$ cat src/rtl/m3_pkg.sv
// Shared m3 types and default slice-length constants for the step sequencer front end.
package m3_pkg;

   typedef enum logic [1:0] {
      IDLE = 2'd0,
      RUN  = 2'd1,
      STOP = 2'd2,
      HALT = 2'd3
   } m3State_t;

   localparam int LEN_W = 22;
   typedef logic [LEN_W-1:0] len_t;

   localparam len_t eachSlicePeriodMax = 22'h3FFFFF;

   localparam len_t LEN_START_DEF  = 22'd200000;
   localparam len_t LEN_MIN_DEF    = 22'd2000;
   localparam len_t LEN_MAX_DEF    = 22'd400000;
   localparam len_t LEN_STEP_DEF   = 22'd1000;
   localparam len_t RAMP_DELTA_DEF = 22'd500;

endpackage

$ cat src/rtl/m3_len_ramp.sv
// One ramp step of the live slice length toward its target, never overshooting.
// M3_LEN_RAMP_EN: step limited to deltaI; undefined: jump straight to target.
module m3_len_ramp
   import m3_pkg::*;
(
   input  len_t curI,
   input  len_t tgtI,
   input  len_t deltaI,
   output len_t nxtO,
   output logic changedO
);

   logic signed [LEN_W:0] diff;
   logic signed [LEN_W:0] negDiff;
   len_t                  mag;
   len_t                  step;

   always_comb begin
      diff    = $signed({1'b0, tgtI}) - $signed({1'b0, curI});
      negDiff = -diff;
      mag     = diff[LEN_W] ? negDiff[LEN_W-1:0] : diff[LEN_W-1:0];
`ifdef M3_LEN_RAMP_EN
      step    = (mag > deltaI) ? deltaI : mag;
`else
      step    = mag;
`endif
      nxtO     = diff[LEN_W] ? (curI - step) : (curI + step);
      changedO = (mag != '0);
   end

`ifndef M3_LEN_RAMP_EN
   logic unusedDelta;
   assign unusedDelta = ^deltaI;
`endif

endmodule

$ cat src/rtl/m3_round_len_calc.sv
// Slice-length owner for the m3 sequencer: speed commands set a target, nextCalc ramps toward it.
// Optional M3_LEN_RAMP_EN limits each ramp step to RAMP_DELTA.
module m3_round_len_calc
   import m3_pkg::*;
#(
   parameter len_t LEN_START  = LEN_START_DEF,
   parameter len_t LEN_MIN    = LEN_MIN_DEF,
   parameter len_t LEN_MAX    = LEN_MAX_DEF,
   parameter len_t LEN_STEP   = LEN_STEP_DEF,
   parameter len_t RAMP_DELTA = RAMP_DELTA_DEF
) (
   input  logic        clkI,
   input  logic        nRstI,
   input  logic        m3startI,
   input  logic        m3forceStopI,
   input  logic        m3speedINCi,
   input  logic        m3speedDECi,
   input  logic        nextCalc_1i,
   output logic [31:0] dstRoundLenO,
   output logic        lenUpdO,
   output logic        atTargetO,
   output logic        stopDoneO
);

   m3State_t              state, nextState;
   len_t                  cur, tgt, nxtCur, nxtTgt, rampCur;
   logic                  incPrev, decPrev, incEdge, decEdge;
   logic                  rampChg, stepEn;
   logic                  nxtLenUpd, nxtAtTarget, nxtStopDone;
   logic signed [LEN_W:0] tgtDn;
   logic        [LEN_W:0] tgtUp;

   assign incEdge      = m3speedINCi & ~incPrev;
   assign decEdge      = m3speedDECi & ~decPrev;
   assign stepEn       = nextCalc_1i & ((state == RUN) | (state == STOP));
   assign dstRoundLenO = {{(32-LEN_W){1'b0}}, cur};

   m3_len_ramp uRamp (
      .curI     (cur),
      .tgtI     (tgt),
      .deltaI   (RAMP_DELTA),
      .nxtO     (rampCur),
      .changedO (rampChg)
   );

   always_ff @(posedge clkI or negedge nRstI) begin
      if (!nRstI) begin
         state     <= IDLE;
         cur       <= LEN_START;
         tgt       <= LEN_START;
         incPrev   <= 1'b0;
         decPrev   <= 1'b0;
         lenUpdO   <= 1'b0;
         atTargetO <= 1'b1;
         stopDoneO <= 1'b0;
      end else begin
         state     <= nextState;
         cur       <= nxtCur;
         tgt       <= nxtTgt;
         incPrev   <= m3speedINCi;
         decPrev   <= m3speedDECi;
         lenUpdO   <= nxtLenUpd;
         atTargetO <= nxtAtTarget;
         stopDoneO <= nxtStopDone;
      end
   end

   // Dropping start always wins and discards any ramp in progress.
   always_comb begin
      nextState = state;
      if (!m3startI) begin
         nextState = IDLE;
      end else begin
         case (state)
            IDLE: nextState = RUN;
            RUN:  if (m3forceStopI) nextState = STOP;
            STOP: if (nxtCur == LEN_MAX) nextState = HALT;
            HALT: nextState = HALT;
            default: nextState = IDLE;
         endcase
      end
   end

   // Ramp sees the target from before this cycle's command is applied.
   always_comb begin
      tgtDn     = $signed({1'b0, tgt}) - $signed({1'b0, LEN_STEP});
      tgtUp     = {1'b0, tgt} + {1'b0, LEN_STEP};
      nxtCur    = stepEn ? rampCur : cur;
      nxtTgt    = tgt;
      nxtLenUpd = stepEn & rampChg;
      if (state == RUN) begin
         if (m3forceStopI)
            nxtTgt = LEN_MAX;
         else if (incEdge & ~decEdge)
            nxtTgt = (tgtDn < $signed({1'b0, LEN_MIN})) ? LEN_MIN : tgtDn[LEN_W-1:0];
         else if (decEdge & ~incEdge)
            nxtTgt = (tgtUp > {1'b0, LEN_MAX}) ? LEN_MAX : tgtUp[LEN_W-1:0];
      end
      if (!m3startI) begin
         nxtCur    = LEN_START;
         nxtTgt    = LEN_START;
         nxtLenUpd = 1'b0;
      end
      nxtAtTarget = (nxtCur == nxtTgt);
      nxtStopDone = (nextState == HALT);
   end

endmodule

$ cat config.mk
export PLATFORM = asap7
export DESIGN_NAME = m3_round_len_calc
export DESIGN_NICKNAME = d
export VERILOG_FILES = /design/src/rtl/m3_pkg.sv /design/src/rtl/m3_len_ramp.sv /design/src/rtl/m3_round_len_calc.sv
export SDC_FILE = /design/constraint.sdc
export NUM_CORES = 1
export LEC_CHECK = 0
export BUFFER_PORTS_ARGS = -buffer_cell BUFx4_ASAP7_75t_R
export CAP_MARGIN = 30
export CORE_MARGIN = 1.2
export CORE_UTILIZATION = 43
export CORNER = WC
export CTS_CLUSTER_SIZE = 14
export DETAILED_ROUTE_END_ITERATION = 10
export PLACE_DENSITY_LB_ADDON = 0.2
export SKIP_LAST_GASP = 1
export SLEW_MARGIN = 20
export SYNTH_ARGS = -nofsm -noshare
export SYNTH_HDL_FRONTEND = slang
export SYNTH_SLANG_ARGS = --single-unit
$ cat constraint.sdc
# times in ps, capacitances in fF
create_clock -name clkI -period 1110 [get_ports clkI]
set_input_delay 222 -clock clkI [delete_from_list [all_inputs] [get_ports clkI]]
set_output_delay 222 -clock clkI [all_outputs]
set_load 1 [all_outputs]
---- Word level (Yosys, flattened, before mapping) ----
Index checks and enable logic that the tools add are counted.
word-level totals
  bits in registers ....................... 51
  output and inout bits ................... 35
  logic and storage cells ................. 51
operators by class
  add/sub/neg operators ................... 6
  magnitude comparators ................... 2
  equal/unequal tests ..................... 6
  muxes and demuxes ....................... 16
  bitwise gates (word level) .............. 11
  reductions and logical operators ........ 2
operators with widths
  operator                number
  $mux 22                 11
  $add 22x10->23 const B  1
  $gt 23x19->1 const B    1
  $lt 23x12->1 const B    1
  $sub 22x10->23 const B  1
  $sub 22x22->23          1
  $add 22x22->22          1
  $eq 22x19->1 const B    1
  $eq 22x22->1            1
  $neg 22->22             1
  $reduce_bool 22->1      1
  $sub 22x22->22          1
  $pmux 2 s4              1
  $and 1x1->1             6
  $eq 2x2->1 const B      3
  $mux 2                  3
  $not 1->1               4
  $eq 2x1->1 const B      1
  $logic_not 2->1         1
  $mux 1                  1
  $or 1x1->1              1

---- Depth between registers and ports, before layout ----
Gate-level depths: netlist of the first run.
  word-level depth ........................ 12
  gate-level depth with buffers ........... 14
  mapped depth without buffers ............ 11

---- Modules after synthesis ----
From an unflattened synthesis of the first run, not the netlist that was laid out.
unflattened totals
  cell total of the unflattened synthesis .. 1,004
  area, all modules ....................... 117.500 sq um
by module, submodules not included
  module             instances  cells each  area each (sq um)  seq. area each (sq um)
  m3_round_len_calc  1          564         67.228             19.333
  m3_len_ramp        1          440         50.272             0.000

---- Worst setup path after synthesis of the first run ----
OpenSTA, ideal clock, no wires.
  path kind ............................... input -> register
  from .................................... input m3speedDECi
  to ...................................... register atTargetO
  data arrival time ....................... 738.0 ps
  path slack .............................. 336.0 ps
  stages .................................. 11
  path through ............................ NAND2x1 AO21x1 BUFx2 OR4x1 OA211x2 OA221x2 AO33x2 AOI21x1 AND4x1 AND5x1 AND4x2
on the way
  word-level cells in the longest chain between the ends .. 8
  elaborated cells on any way between the ends .. 10
  classes of those cells .................. eq/ne (1); mux (5); bitwise (4)
RTL lines
  item                                      line                                              source
  start, declared                           m3_round_len_calc.sv:17                           input logic m3speedDECi,
  $and 1x1->1 (*)                           m3_round_len_calc.sv:34                           assign decEdge = m3speedDECi & ~decPrev;
  $and 1x1->1 or $not 1->1 (tied branches)  m3_round_len_calc.sv:96, m3_round_len_calc.sv:94
  $mux 22 or $and 1x1->1 (tied branches)    m3_round_len_calc.sv:96, m3_round_len_calc.sv:94
  $mux 22 (*)                               m3_round_len_calc.sv:94                           else if (incEdge & ~decEdge)
  $mux 22 (*)                               m3_round_len_calc.sv:92                           if (m3forceStopI)
  $mux 22 (*)                               m3_round_len_calc.sv:91                           if (state == RUN) begin
  $mux 22 (*)                               m3_round_len_calc.sv:99                           if (!m3startI) begin
  $eq 22x22->1 (*)                          m3_round_len_calc.sv:104                          nxtAtTarget = (nxtCur == nxtTgt);
  net nxtAtTarget                           m3_round_len_calc.sv:29                           logic nxtLenUpd, nxtAtTarget, nxtStopDone;
  end signal, assigned                      m3_round_len_calc.sv:63                           atTargetO <= nxtAtTarget;
  end, declared                             m3_round_len_calc.sv:21                           output logic atTargetO,
The timed path passes the listed nets; every way through them passes the cells marked *.

---- Final worst setup path of the first run ----
  from .................................... register tgt[5]
  to ...................................... register atTargetO
on the way
  word-level cells in the longest chain between the ends .. 9
  elaborated cells on any way between the ends .. 20
  classes of those cells .................. add/sub (6); order compare (2); eq/ne (1); mux (11)
RTL lines
  item                                                                    line                      source
  start, declared                                                         m3_round_len_calc.sv:26   len_t cur, tgt, nxtCur, nxtTgt, rampCur;
  start signal, assigned                                                  m3_round_len_calc.sv:59   tgt <= nxtTgt;
  parallel branches: the longest is 8 deep, another holds $sub 22x22->23  --
  $eq 22x22->1 (*)                                                        m3_round_len_calc.sv:104
  net nxtAtTarget                                                         m3_round_len_calc.sv:29
Mark *: on every way through the listed nets, which the timed path passes.

==> results of run 1 <==
==> routing by layer <==
layer | wire [um] | track usage | vias to the layer above
M2 | 744 | 0.227 | 3377
M3 | 993 | 0.201 | 435
M4 | 225 | 0.0282 | 45
M6 | 0 | 0 | 0
M7 | 0 | 0 | -
M1 | - | - | 2187
M5 | 50 | 0.0177 | 0
==> cells by family after synthesis <==
group,after synthesis,synth area share
compound gates,177,0.271
buf+inv,137,0.107
simple gates,191,0.229
flops,51,0.248
xor+xnor,58,0.120
other cells,2,0.00112
fa+ha+maj,14,0.0236
==> area by class of cell <==
class	count	share of cell area
clock buffer	5	0.00619
clock inverter	3	0.00407
multi-input combinational	440	0.608
tie	61	0.0324
timing repair buffer	36	0.0428
sequential	51	0.235
tap	98	0.0347
inverter	71	0.0377
==> Yosys cell counts (5+ instances only) <==
library cell,count,area (um^2)
INVx1,71,3.11
AO21x1,55,4.81
BUFx2,55,4.01
DFFASRHQNx1,51,19.3
AND2x2,42,3.67
XNOR2x2,39,6.25
NAND2x1,32,2.80
AND3x1,31,2.71
OA211x2,30,3.50
OA21x2,23,2.35
NOR2x1,17,1.49
OR3x1,17,1.49
XOR2x2,17,2.73
AO221x1,16,2.33
AOI21x1,16,1.87
MAJx2,14,1.84
AND4x1,13,1.33
OR2x2,11,0.962
OR4x1,10,1.02
AO32x1,6,0.700
OAI21x1,6,0.700
OR5x1,6,0.700
BUFx3,5,0.437
OA31x2,5,1.09
==> critical path, delay by kind of cell, from the launching register on <==
kind	cells	cell delay (ps)
flip-flops	1	148
AND/OR/NAND/NOR	4	246
AO/OA/AOI/OAI	7	457
==> power groups by stage <==
stage               Sequential, mW  Combinational, mW  Clock (mW)
detailed placement          0.0390             0.0699           0
finish                      0.0380             0.0704      0.0250
global route                0.0383             0.0734      0.0269
CTS                         0.0380             0.0700      0.0256
global placement            0.0389             0.0694           0
floorplan                   0.0359             0.0648           0
==> metrics by stage <==
stage	utilization	area, um^2
after floorplan	-	80.4
after global placement	0.460	81.6
after detailed placement	0.460	81.6
after CTS	0.465	82.4
after global routing	0.465	82.4
final	0.465	82.4
==> worst paths after layout <==
check / from / to
max in group asynchronous: nRstI / cur[8]
min: state[1] / stopDoneO
min reg2reg: state[1] / stopDoneO
max: tgt[5] / atTargetO
min in group asynchronous: nRstI / lenUpdO
max reg2reg: tgt[5] / atTargetO
==> flip-flops by register name, summed over array words and instances, names as in the netlist <==
| register | flops |
|---|---|
| incPrev | 1 |
| state | 2 |
| decPrev | 1 |
| atTargetO | 1 |
| stopDoneO | 1 |
| lenUpdO | 1 |
| tgt | 22 |
| cur | 22 |
==> run_results.csv, run 1 <==
group,metric,value,unit
run_status,outcome,"completed",
route,vias,6044,
final_layout,nets,673,
critical_path,cp_common_cell,"OA211x2",
critical_path,crit_path_end_kind,"register",
floorplan,pin_count,42,
critical_path,cpPeakStageDelay,148,ps
timing,hold_viol,0,
final_layout,final_common_cell,"INVx1",
critical_path,crit_arrival,948,ps
critical_path,crit_chain,"OA211x2, AO211x2, OR5x1, AO21x1, OA211x2, OA221x2, AO33x2, AOI21x1, AND4x1, AND5x1, AND4x2",
pwr,p_seq_frac,0.285,
logic_synthesis,yosysSeqAreaShare,0.248,
floorplan,start_util,0.439,
pwr,power_density,1620,mW/mm^2
logic_synthesis,ys.flop_type,"DFFASRHQNx1",
route,first_pass_iters,4,
logic_synthesis,synth_cell_types,44,
floorplan,dieArea,251,um^2
final_layout,seqCellArea,19.3,um^2
timing,tns,0,ps
timing,period_minus_slack,881,ps
pwr,combinationalPowerShare,0.528,
timing,fin_ws,229,ps
pwr,p_switching,0.0549,mW
timing,finClkSkew,8.56,ps
floorplan,rows,49,
route,drt_wl_total,2010,um
global_route,grt_max_degree,52,
pwr,p_leak,928,nW
critical_path,startpoint_type,"register",
min_path,hold_path.class,"register to register",
logic_synthesis,synth_area,77.9,um^2
critical_path,path_max_fanout,13,
placed_design,place_ws,221,ps
timing,period_share,0.794,
clock_network,insertion_delay,92,ps
clock_network,cts_tree,"built",
pwr,swShare,0.411,
clock_network,ctsLongestPathBuffers,2,
logic_synthesis,synthArstFlopShare,1.00,
route,drcViolationCount,0,
global_route,first_global_vias,5390,
pwr,power.share.clock,0.187,
pwr,irDropWorstVdd,0.000722,V
clock_network,cts_setup_buffers,0,
timing,fmaxAchievable,1140,MHz
route,drtIter0Drc,153,
clock_network,cts_sinks,51,
final_layout,area_growth_syn_to_layout,5.84,%
floorplan,core_area,177,um^2
timing,setup_viol,0,
clock_network,cts.repair.resized,0,
clock_network,htree_levels,2,
critical_path,r2r_cells,11,
route,wl_per_cell,2.63,um
route,vias_per_cell,7.90,
global_route,grt_pass1_wl,3050,um
floorplan,fp.dieW,15.9,um
global_route,track_usage,0.0979,
placed_design,place.gp.congestion,0.629,
flow_run,drv_cap,0,
logic_synthesis,syn_inst,630,
timing,worst_slew_margin_rel,0.271,
timing,drv_slew,0,
critical_path,path_class,"register to register",
critical_path,critPathSlowestCell,"DFFASRHQNx1",
timing,tightest_slew,233,ps
global_route,overflow,0,
clock_network,cts_root_buf,"BUFx4",
route,ant_nets,0,
pwr,p_int,0.0776,mW
critical_path,reg2reg_setup_slack,229,ps
final_layout,fillerInstances,919,
placed_design,place_hpwl,1550,um
final_layout,multi_input_area,50.1,um^2
critical_path,crit_required,1177,ps
final_layout,diodes,0,
logic_synthesis,ys_ff_latch,51,
floorplan,dieHeight,15.9,um
placed_design,dp.cells,757,
logic_synthesis,yosysWarnings,1,
final_layout,mostFrequentLayoutCells,"71 x INVx1, 55 x AO21x1, 51 x DFFASRHQNx1, 51 x TIEHIx1, 42 x AND2x2",
clock_network,clk_pin_slew,49,ps
min_path,min_path_cells,1,
clock_network,cts_hold_buf,0,
final_layout,layoutNonFillerInstCount,765,
pwr,finalPower,0.133,mW
clock_network,cts_buffers,5,
timing,rsz0062_at_grt,"no",
timing,holdWs,110,ps
final_layout,drive_above_1_share,0.355,
placed_design,io_buffers,31,
logic_synthesis,synth_area_per_cell,0.124,um^2
(Power assumes the default switching activity.)
==> inputs of run 2 (changes only) <==
--- a/config.mk
+++ b/config.mk
@@ -5,6 +5,7 @@
 export SDC_FILE = /design/constraint.sdc
 export NUM_CORES = 1
 export LEC_CHECK = 0
+export ABC_AREA = 1
 export BUFFER_PORTS_ARGS = -buffer_cell BUFx4_ASAP7_75t_R
 export CAP_MARGIN = 30
 export CORE_MARGIN = 1.2
==> constraint.sdc (replaced) <==
# times in ps, capacitances in fF
create_clock -name clkI -period 760 [get_ports clkI]
set_input_delay 152 -clock clkI [delete_from_list [all_inputs] [get_ports clkI]]
set_output_delay 152 -clock clkI [all_outputs]
set_load 1 [all_outputs]
==> run_results.csv, run 2 <==
group,metric,value,unit
run_status,outcome,"completed",
timing,tns,0,ps
global_route,overflow,0,
critical_path,crit_required,826,ps
critical_path,critPathBufInv,1,
clock_network,ctsLongestPathBuffers,2,
logic_synthesis,syn_inst,781,
clock_network,clk_pin_slew,47,ps
clock_network,cts_root_buf,"BUFx4",
floorplan,dieArea,281,um^2
global_route,grt_max_degree,52,
floorplan,fp.dieW,16.8,um
route,ant_nets,0,
flow_run,drv_cap,0,
route,wl_per_cell,2.01,um
placed_design,io_buffers,31,
timing,hold_viol,0,
critical_path,cpPeakStageDelay,132,ps
logic_synthesis,yosysMostFrequentCell,"INVx1",
logic_synthesis,yosysSeqAreaShare,0.218,
critical_path,crit_arrival,808,ps
final_layout,top_regs,"cur (22), tgt (22), state (2)",
global_route,first_global_vias,5847,
logic_synthesis,yosysWarnings,1,
clock_network,cts_buffers,5,
timing,tightest_slew,213,ps
logic_synthesis,synth_top_cell_by_area,"DFFASRHQNx1",
critical_path,path_max_fanout,6,
timing,fin_ws,17.7,ps
timing,setup_viol,0,
route,drtIter0Drc,86,
placed_design,post_dp_cell_area,95.7,um^2
critical_path,crit_path_end_kind,"register",
final_layout,final_common_cell,"INVx1",
route,first_pass_iters,4,
final_layout,fin_util,0.485,
clock_network,cts_tree,"built",
timing,period_share,0.977,
critical_path,crit_chain,"NOR2x2, NOR2x2, AOI21x1, NAND2x1, XOR2x2, NAND2x1, NOR2x1, AOI21x1, OAI21x1, BUFx3, AO21x1, AOI21x1, XNOR2x2, OAI21x1, NOR2x2, NAND2x2, NOR3x2",
logic_synthesis,synth_area_per_cell,0.114,um^2
global_route,grt_pass1_wl,3060,um
final_layout,drive_above_1_share,0.277,
critical_path,crit_family,"simple AND/OR/NAND/NOR gates",
pwr,p_leak,1100,nW
placed_design,place_hpwl,1580,um
floorplan,pin_count,42,
final_layout,area_growth_syn_to_layout,9.65,%
logic_synthesis,synth_top_area_share,0.218,
route,vias,6544,
min_path,hold_path.class,"input pin to register",
logic_synthesis,ys.flop_type,"DFFASRHQNx1",
final_layout,final_area,97.4,um^2
final_layout,diodes,0,
logic_synthesis,synth_area_leaders,"DFFASRHQNx1 22%, NAND2x1 8.5%, NOR2x1 7.9%",
logic_synthesis,synthArstFlopShare,1.00,
clock_network,insertion_delay,91,ps
logic_synthesis,synth_cell_types,40,
route,m2Wirelength,820,um
critical_path,startpoint_type,"register",
final_layout,nets,875,
critical_path,critPathSlowestCell,"DFFASRHQNx1",
route,m3_length,955,um
timing,finClkSkew,7.05,ps
timing,fmaxAchievable,1350,MHz
clock_network,cts_setup_buffers,0,
floorplan,dieHeight,16.8,um
route,vias_per_cell,6.73,
timing,period_minus_slack,742,ps
critical_path,path_class,"register to register",
clock_network,htree_levels,2,
pwr,irDropWorstVdd,0.000848,V
floorplan,core_area,201,um^2
logic_synthesis,synth_area,88.9,um^2
placed_design,place.gp.congestion,0.595,
route,drcViolationCount,0,
pwr,power_density,2350,mW/mm^2
timing,drv_slew,0,
final_layout,layoutNonFillerInstCount,973,
global_route,track_usage,0.0852,
clock_network,cts_sinks,51,
final_layout,mostFrequentLayoutCells,"121 x INVx1, 86 x NAND2x1, 80 x NOR2x1",
placed_design,place_ws,10.9,ps
route,wl_m4,144,um
route,drt_wl_total,1960,um
clock_network,cts.repair.resized,0,
floorplan,rows,52,
clock_network,cts_hold_buf,0,
logic_synthesis,ys_ff_latch,51,
timing,worst_slew_margin_rel,0.334,
logic_synthesis,ys_top_cells_by_count,"122 x INVx1, 86 x NAND2x1, 80 x NOR2x1",
placed_design,dp.cells,954,
floorplan,start_util,0.442,
-- run 2: cell count changes after synthesis, sizes merged, moves of 17 or more --
cell   previous run  this run
AOI21            16        55
NOR2             17        87
XNOR2            41        21
OA211            30         5
OAI21             6        46
INV              71       127
NAND2            32        90
XOR2             17        34
-- run 2: per-stage QoR --
step | hold slack (ps) | power [mW]
detailed placement | 120 | 0.195
floorplan | 109 | 0.177
CTS | 63.9 | 0.229
finish | 68.1 | 0.229
global route | 59.3 | 0.240
global placement | 120 | 0.195
-- run 2: worst paths after layout --
path	start	to	slack (ps)	cells past startpoint
setup reg to reg	tgt[4]	atTargetO	18	17
hold / removal	m3speedDECi	decPrev	68	1
max in group asynchronous	nRstI	atTargetO	563	1
min in group asynchronous	nRstI	cur[12]	97	1
hold reg to reg	cur[13]	cur[13]	119	2
setup / recovery	tgt[4]	atTargetO	18	17
-- run 2: report_power, final --
| group | leakage [nW] | internal, mW | total, mW | switching [mW] |
|---|---|---|---|---|
| Clock | 13.2 | 0.0114 | 0.0346 | 0.0232 |
| Combinational | 980 | 0.0641 | 0.140 | 0.0753 |
| Sequential | 112 | 0.0484 | 0.0539 | 0.00530 |
| Total | 1100 | 0.124 | 0.229 | 0.104 |
-- run 2: layout make-up --
type	instances	area, um^2
repair buffers	71	6.34
inverters	127	5.64
well taps	104	3.03
multi-input cells	551	59.6
clock buffers	5	0.510
clock inverters	3	0.292
tie cells	61	2.67
flip-flops and latches	51	19.3
fillers	1204	103
-- run 2: kinds of logic after synthesis --
kind of cell / after synthesis / share of synthesized area
adder cells (fa/ha/maj): 5 / 0.00738
XOR/XNOR: 55 / 0.0994
buffers and inverters: 177 / 0.111
flip-flops: 51 / 0.218
other: 2 / 0.000984
AO/OA/AOI/OAI: 188 / 0.228
AND/OR/NAND/NOR: 303 / 0.336
-- run 2: routing by layer --
| metal | vias to the layer above | share of wire | GRT usage |
|---|---|---|---|
| M3 | 319 | 0.49 | 0.170 |
| M1 | 2564 | - | - |
| M6 | 0 | 0 | 0 |
| M7 | - | 0 | 0 |
| M5 | 0 | 0.019 | 0.0180 |
| M4 | 35 | 0.074 | 0.0108 |
| M2 | 3626 | 0.42 | 0.215 |
==> inputs of run 3 (changes only) <==
--- a/config.mk
+++ b/config.mk
@@ -11,6 +11,7 @@
 export CORE_MARGIN = 1.2
 export CORE_UTILIZATION = 43
 export CORNER = WC
+export CTS_CLUSTER_DIAMETER = 25
 export CTS_CLUSTER_SIZE = 14
 export DETAILED_ROUTE_END_ITERATION = 10
 export PLACE_DENSITY_LB_ADDON = 0.2
==> constraint.sdc (replaced) <==
# times in ps, capacitances in fF
create_clock -name clkI -period 770 [get_ports clkI]
set_input_delay 154 -clock clkI [delete_from_list [all_inputs] [get_ports clkI]]
set_output_delay 154 -clock clkI [all_outputs]
set_load 1 [all_outputs]
==> run_results.csv, run 3 (synthesis results as in run 2) <==
group,metric,value,unit
run_status,outcome,"completed",
placed_design,place_hpwl,1570,um
timing,period_share,0.962,
critical_path,cpPeakStageDelay,136,ps
critical_path,crit_arrival,806,ps
final_layout,top_regs,"cur (22), tgt (22), state (2)",
route,wl_per_cell,2.00,um
route,vias_per_cell,6.59,
critical_path,path_max_fanout,6,
pwr,p_leak,1110,nW
critical_path,cp_common_cell,"NAND2x1",
global_route,first_global_vias,5821,
timing,drv_slew,0,
clock_network,clk_pin_slew,51,ps
clock_network,cts_root_buf,"BUFx4",
clock_network,ctsLongestPathBuffers,2,
placed_design,io_buffers,31,
timing,hold_viol,0,
placed_design,place.gp.congestion,0.593,
floorplan,core_area,201,um^2
critical_path,critPathSlowestCell,"DFFASRHQNx1",
final_layout,area_growth_syn_to_layout,9.76,%
route,drcViolationCount,0,
pwr,power_density,2310,mW/mm^2
final_layout,layoutNonFillerInstCount,975,
timing,period_minus_slack,741,ps
route,drt_wl_total,1950,um
timing,fmaxAchievable,1350,MHz
timing,rsz0062_at_grt,"no",
critical_path,crit_chain,"NOR2x2, NOR2x2, AOI21x1, NAND2x1, XOR2x2, NAND2x1, NOR2x1, AOI21x1, OAI21x1, NAND2x1, OAI21x1, NAND3x1, NAND2x1, NAND2x1, NOR2x1, NAND3x1, NOR3x2",
min_path,min_path_cells,1,
floorplan,dieHeight,16.8,um
final_layout,nets,877,
timing,tns,0,ps
route,ant_nets,0,
min_path,hold_path.class,"input pin to register",
floorplan,pin_count,42,
final_layout,mostFrequentLayoutCells,"121 x INVx1, 86 x NAND2x1, 79 x NOR2x1",
critical_path,crit_path_end_kind,"register",
route,top_layer_used,"M5",
timing,finClkSkew,8.56,ps
route,drtIter0Drc,103,
final_layout,diodes,0,
critical_path,startpoint_type,"register",
floorplan,dieArea,281,um^2
final_layout,drive_above_1_share,0.280,
pwr,finalPower,0.225,mW
route,m3_length,946,um
critical_path,path_class,"register to register",
timing,tightest_slew,207,ps
clock_network,cts_tree,"built",
flow_run,drv_cap,0,
timing,worst_slew_margin_rel,0.354,
final_layout,final_common_cell,"INVx1",
clock_network,cts_buffers,5,
timing,setup_viol,0,
global_route,grt_max_degree,52,
floorplan,fp.dieW,16.8,um
route,vias,6428,
global_route,overflow,0,
placed_design,dp.cells,950,
route,m2Wirelength,849,um
route,first_pass_iters,3,
clock_network,htree_levels,2,
critical_path,r2r_cells,17,
critical_path,crit_required,835,ps
floorplan,rows,52,
clock_network,insertion_delay,92,ps
timing,holdWs,66.7,ps
pwr,irDropWorstVdd,0.000804,V
floorplan,start_util,0.442,
global_route,grt_pass1_wl,3050,um
clock_network,cts_sinks,51,
global_route,track_usage,0.0852,
route,wl_m4,119,um
-- run 3: cell type report --
class,count,area (um^2)
flip-flops and latches,51,19.3
tie cells,61,2.67
clock inverters,3,0.292
well taps,104,3.03
repair buffers,73,6.39
fillers,1155,103
multi-input cells,551,59.7
clock buffers,5,0.510
inverters,127,5.64
-- run 3: per-stage QoR --
step                instance area (um^2)   util  worst slack (ps)
finish                              97.5  0.485              29.1
floorplan                           91.4      -               100
global placement                    95.3  0.475              17.2
detailed placement                  95.3  0.475              14.0
global route                        97.5  0.485              2.95
CTS                                 96.1  0.479              10.3
-- run 3: repair_timing --
item	CTS	global route
resized for setup	0	1
hold buffers	0	0
setup buffers	0	17
setup endpoints to repair	0	1
-- run 3: critical path: cells and delay by family (launching register included) --
kind / cells / cell delay (ps)
AOI/OAI and AO/OA: 4 / 185
DFF: 1 / 136
and+or+nand+nor: 12 / 321
xor gates and xnor gates: 1 / 67
-- run 3: worst paths after layout --
kind,start,end,slack (ps)
min,m3speedDECi,decPrev,67
max in group asynchronous,nRstI,cur[16],568
max reg2reg,tgt[4],atTargetO,29
max,tgt[4],atTargetO,29
min reg2reg,state[0],state[0],119
min in group asynchronous,nRstI,tgt[5],100
-- run 3: power by group --
| part | switching [mW] | total (mW) | internal [mW] |
|---|---|---|---|
| clock | 0.0223 | 0.0335 | 0.0112 |
| combinational | 0.0741 | 0.138 | 0.0632 |
| sequential | 0.00515 | 0.0531 | 0.0478 |
-- run 3: metal layers --
metal  GRT usage  up-vias
M3         0.170      259
M7             0        -
M2         0.213     3566
M5        0.0155        0
M4        0.0141       34
M6             0        0
M1             -     2569
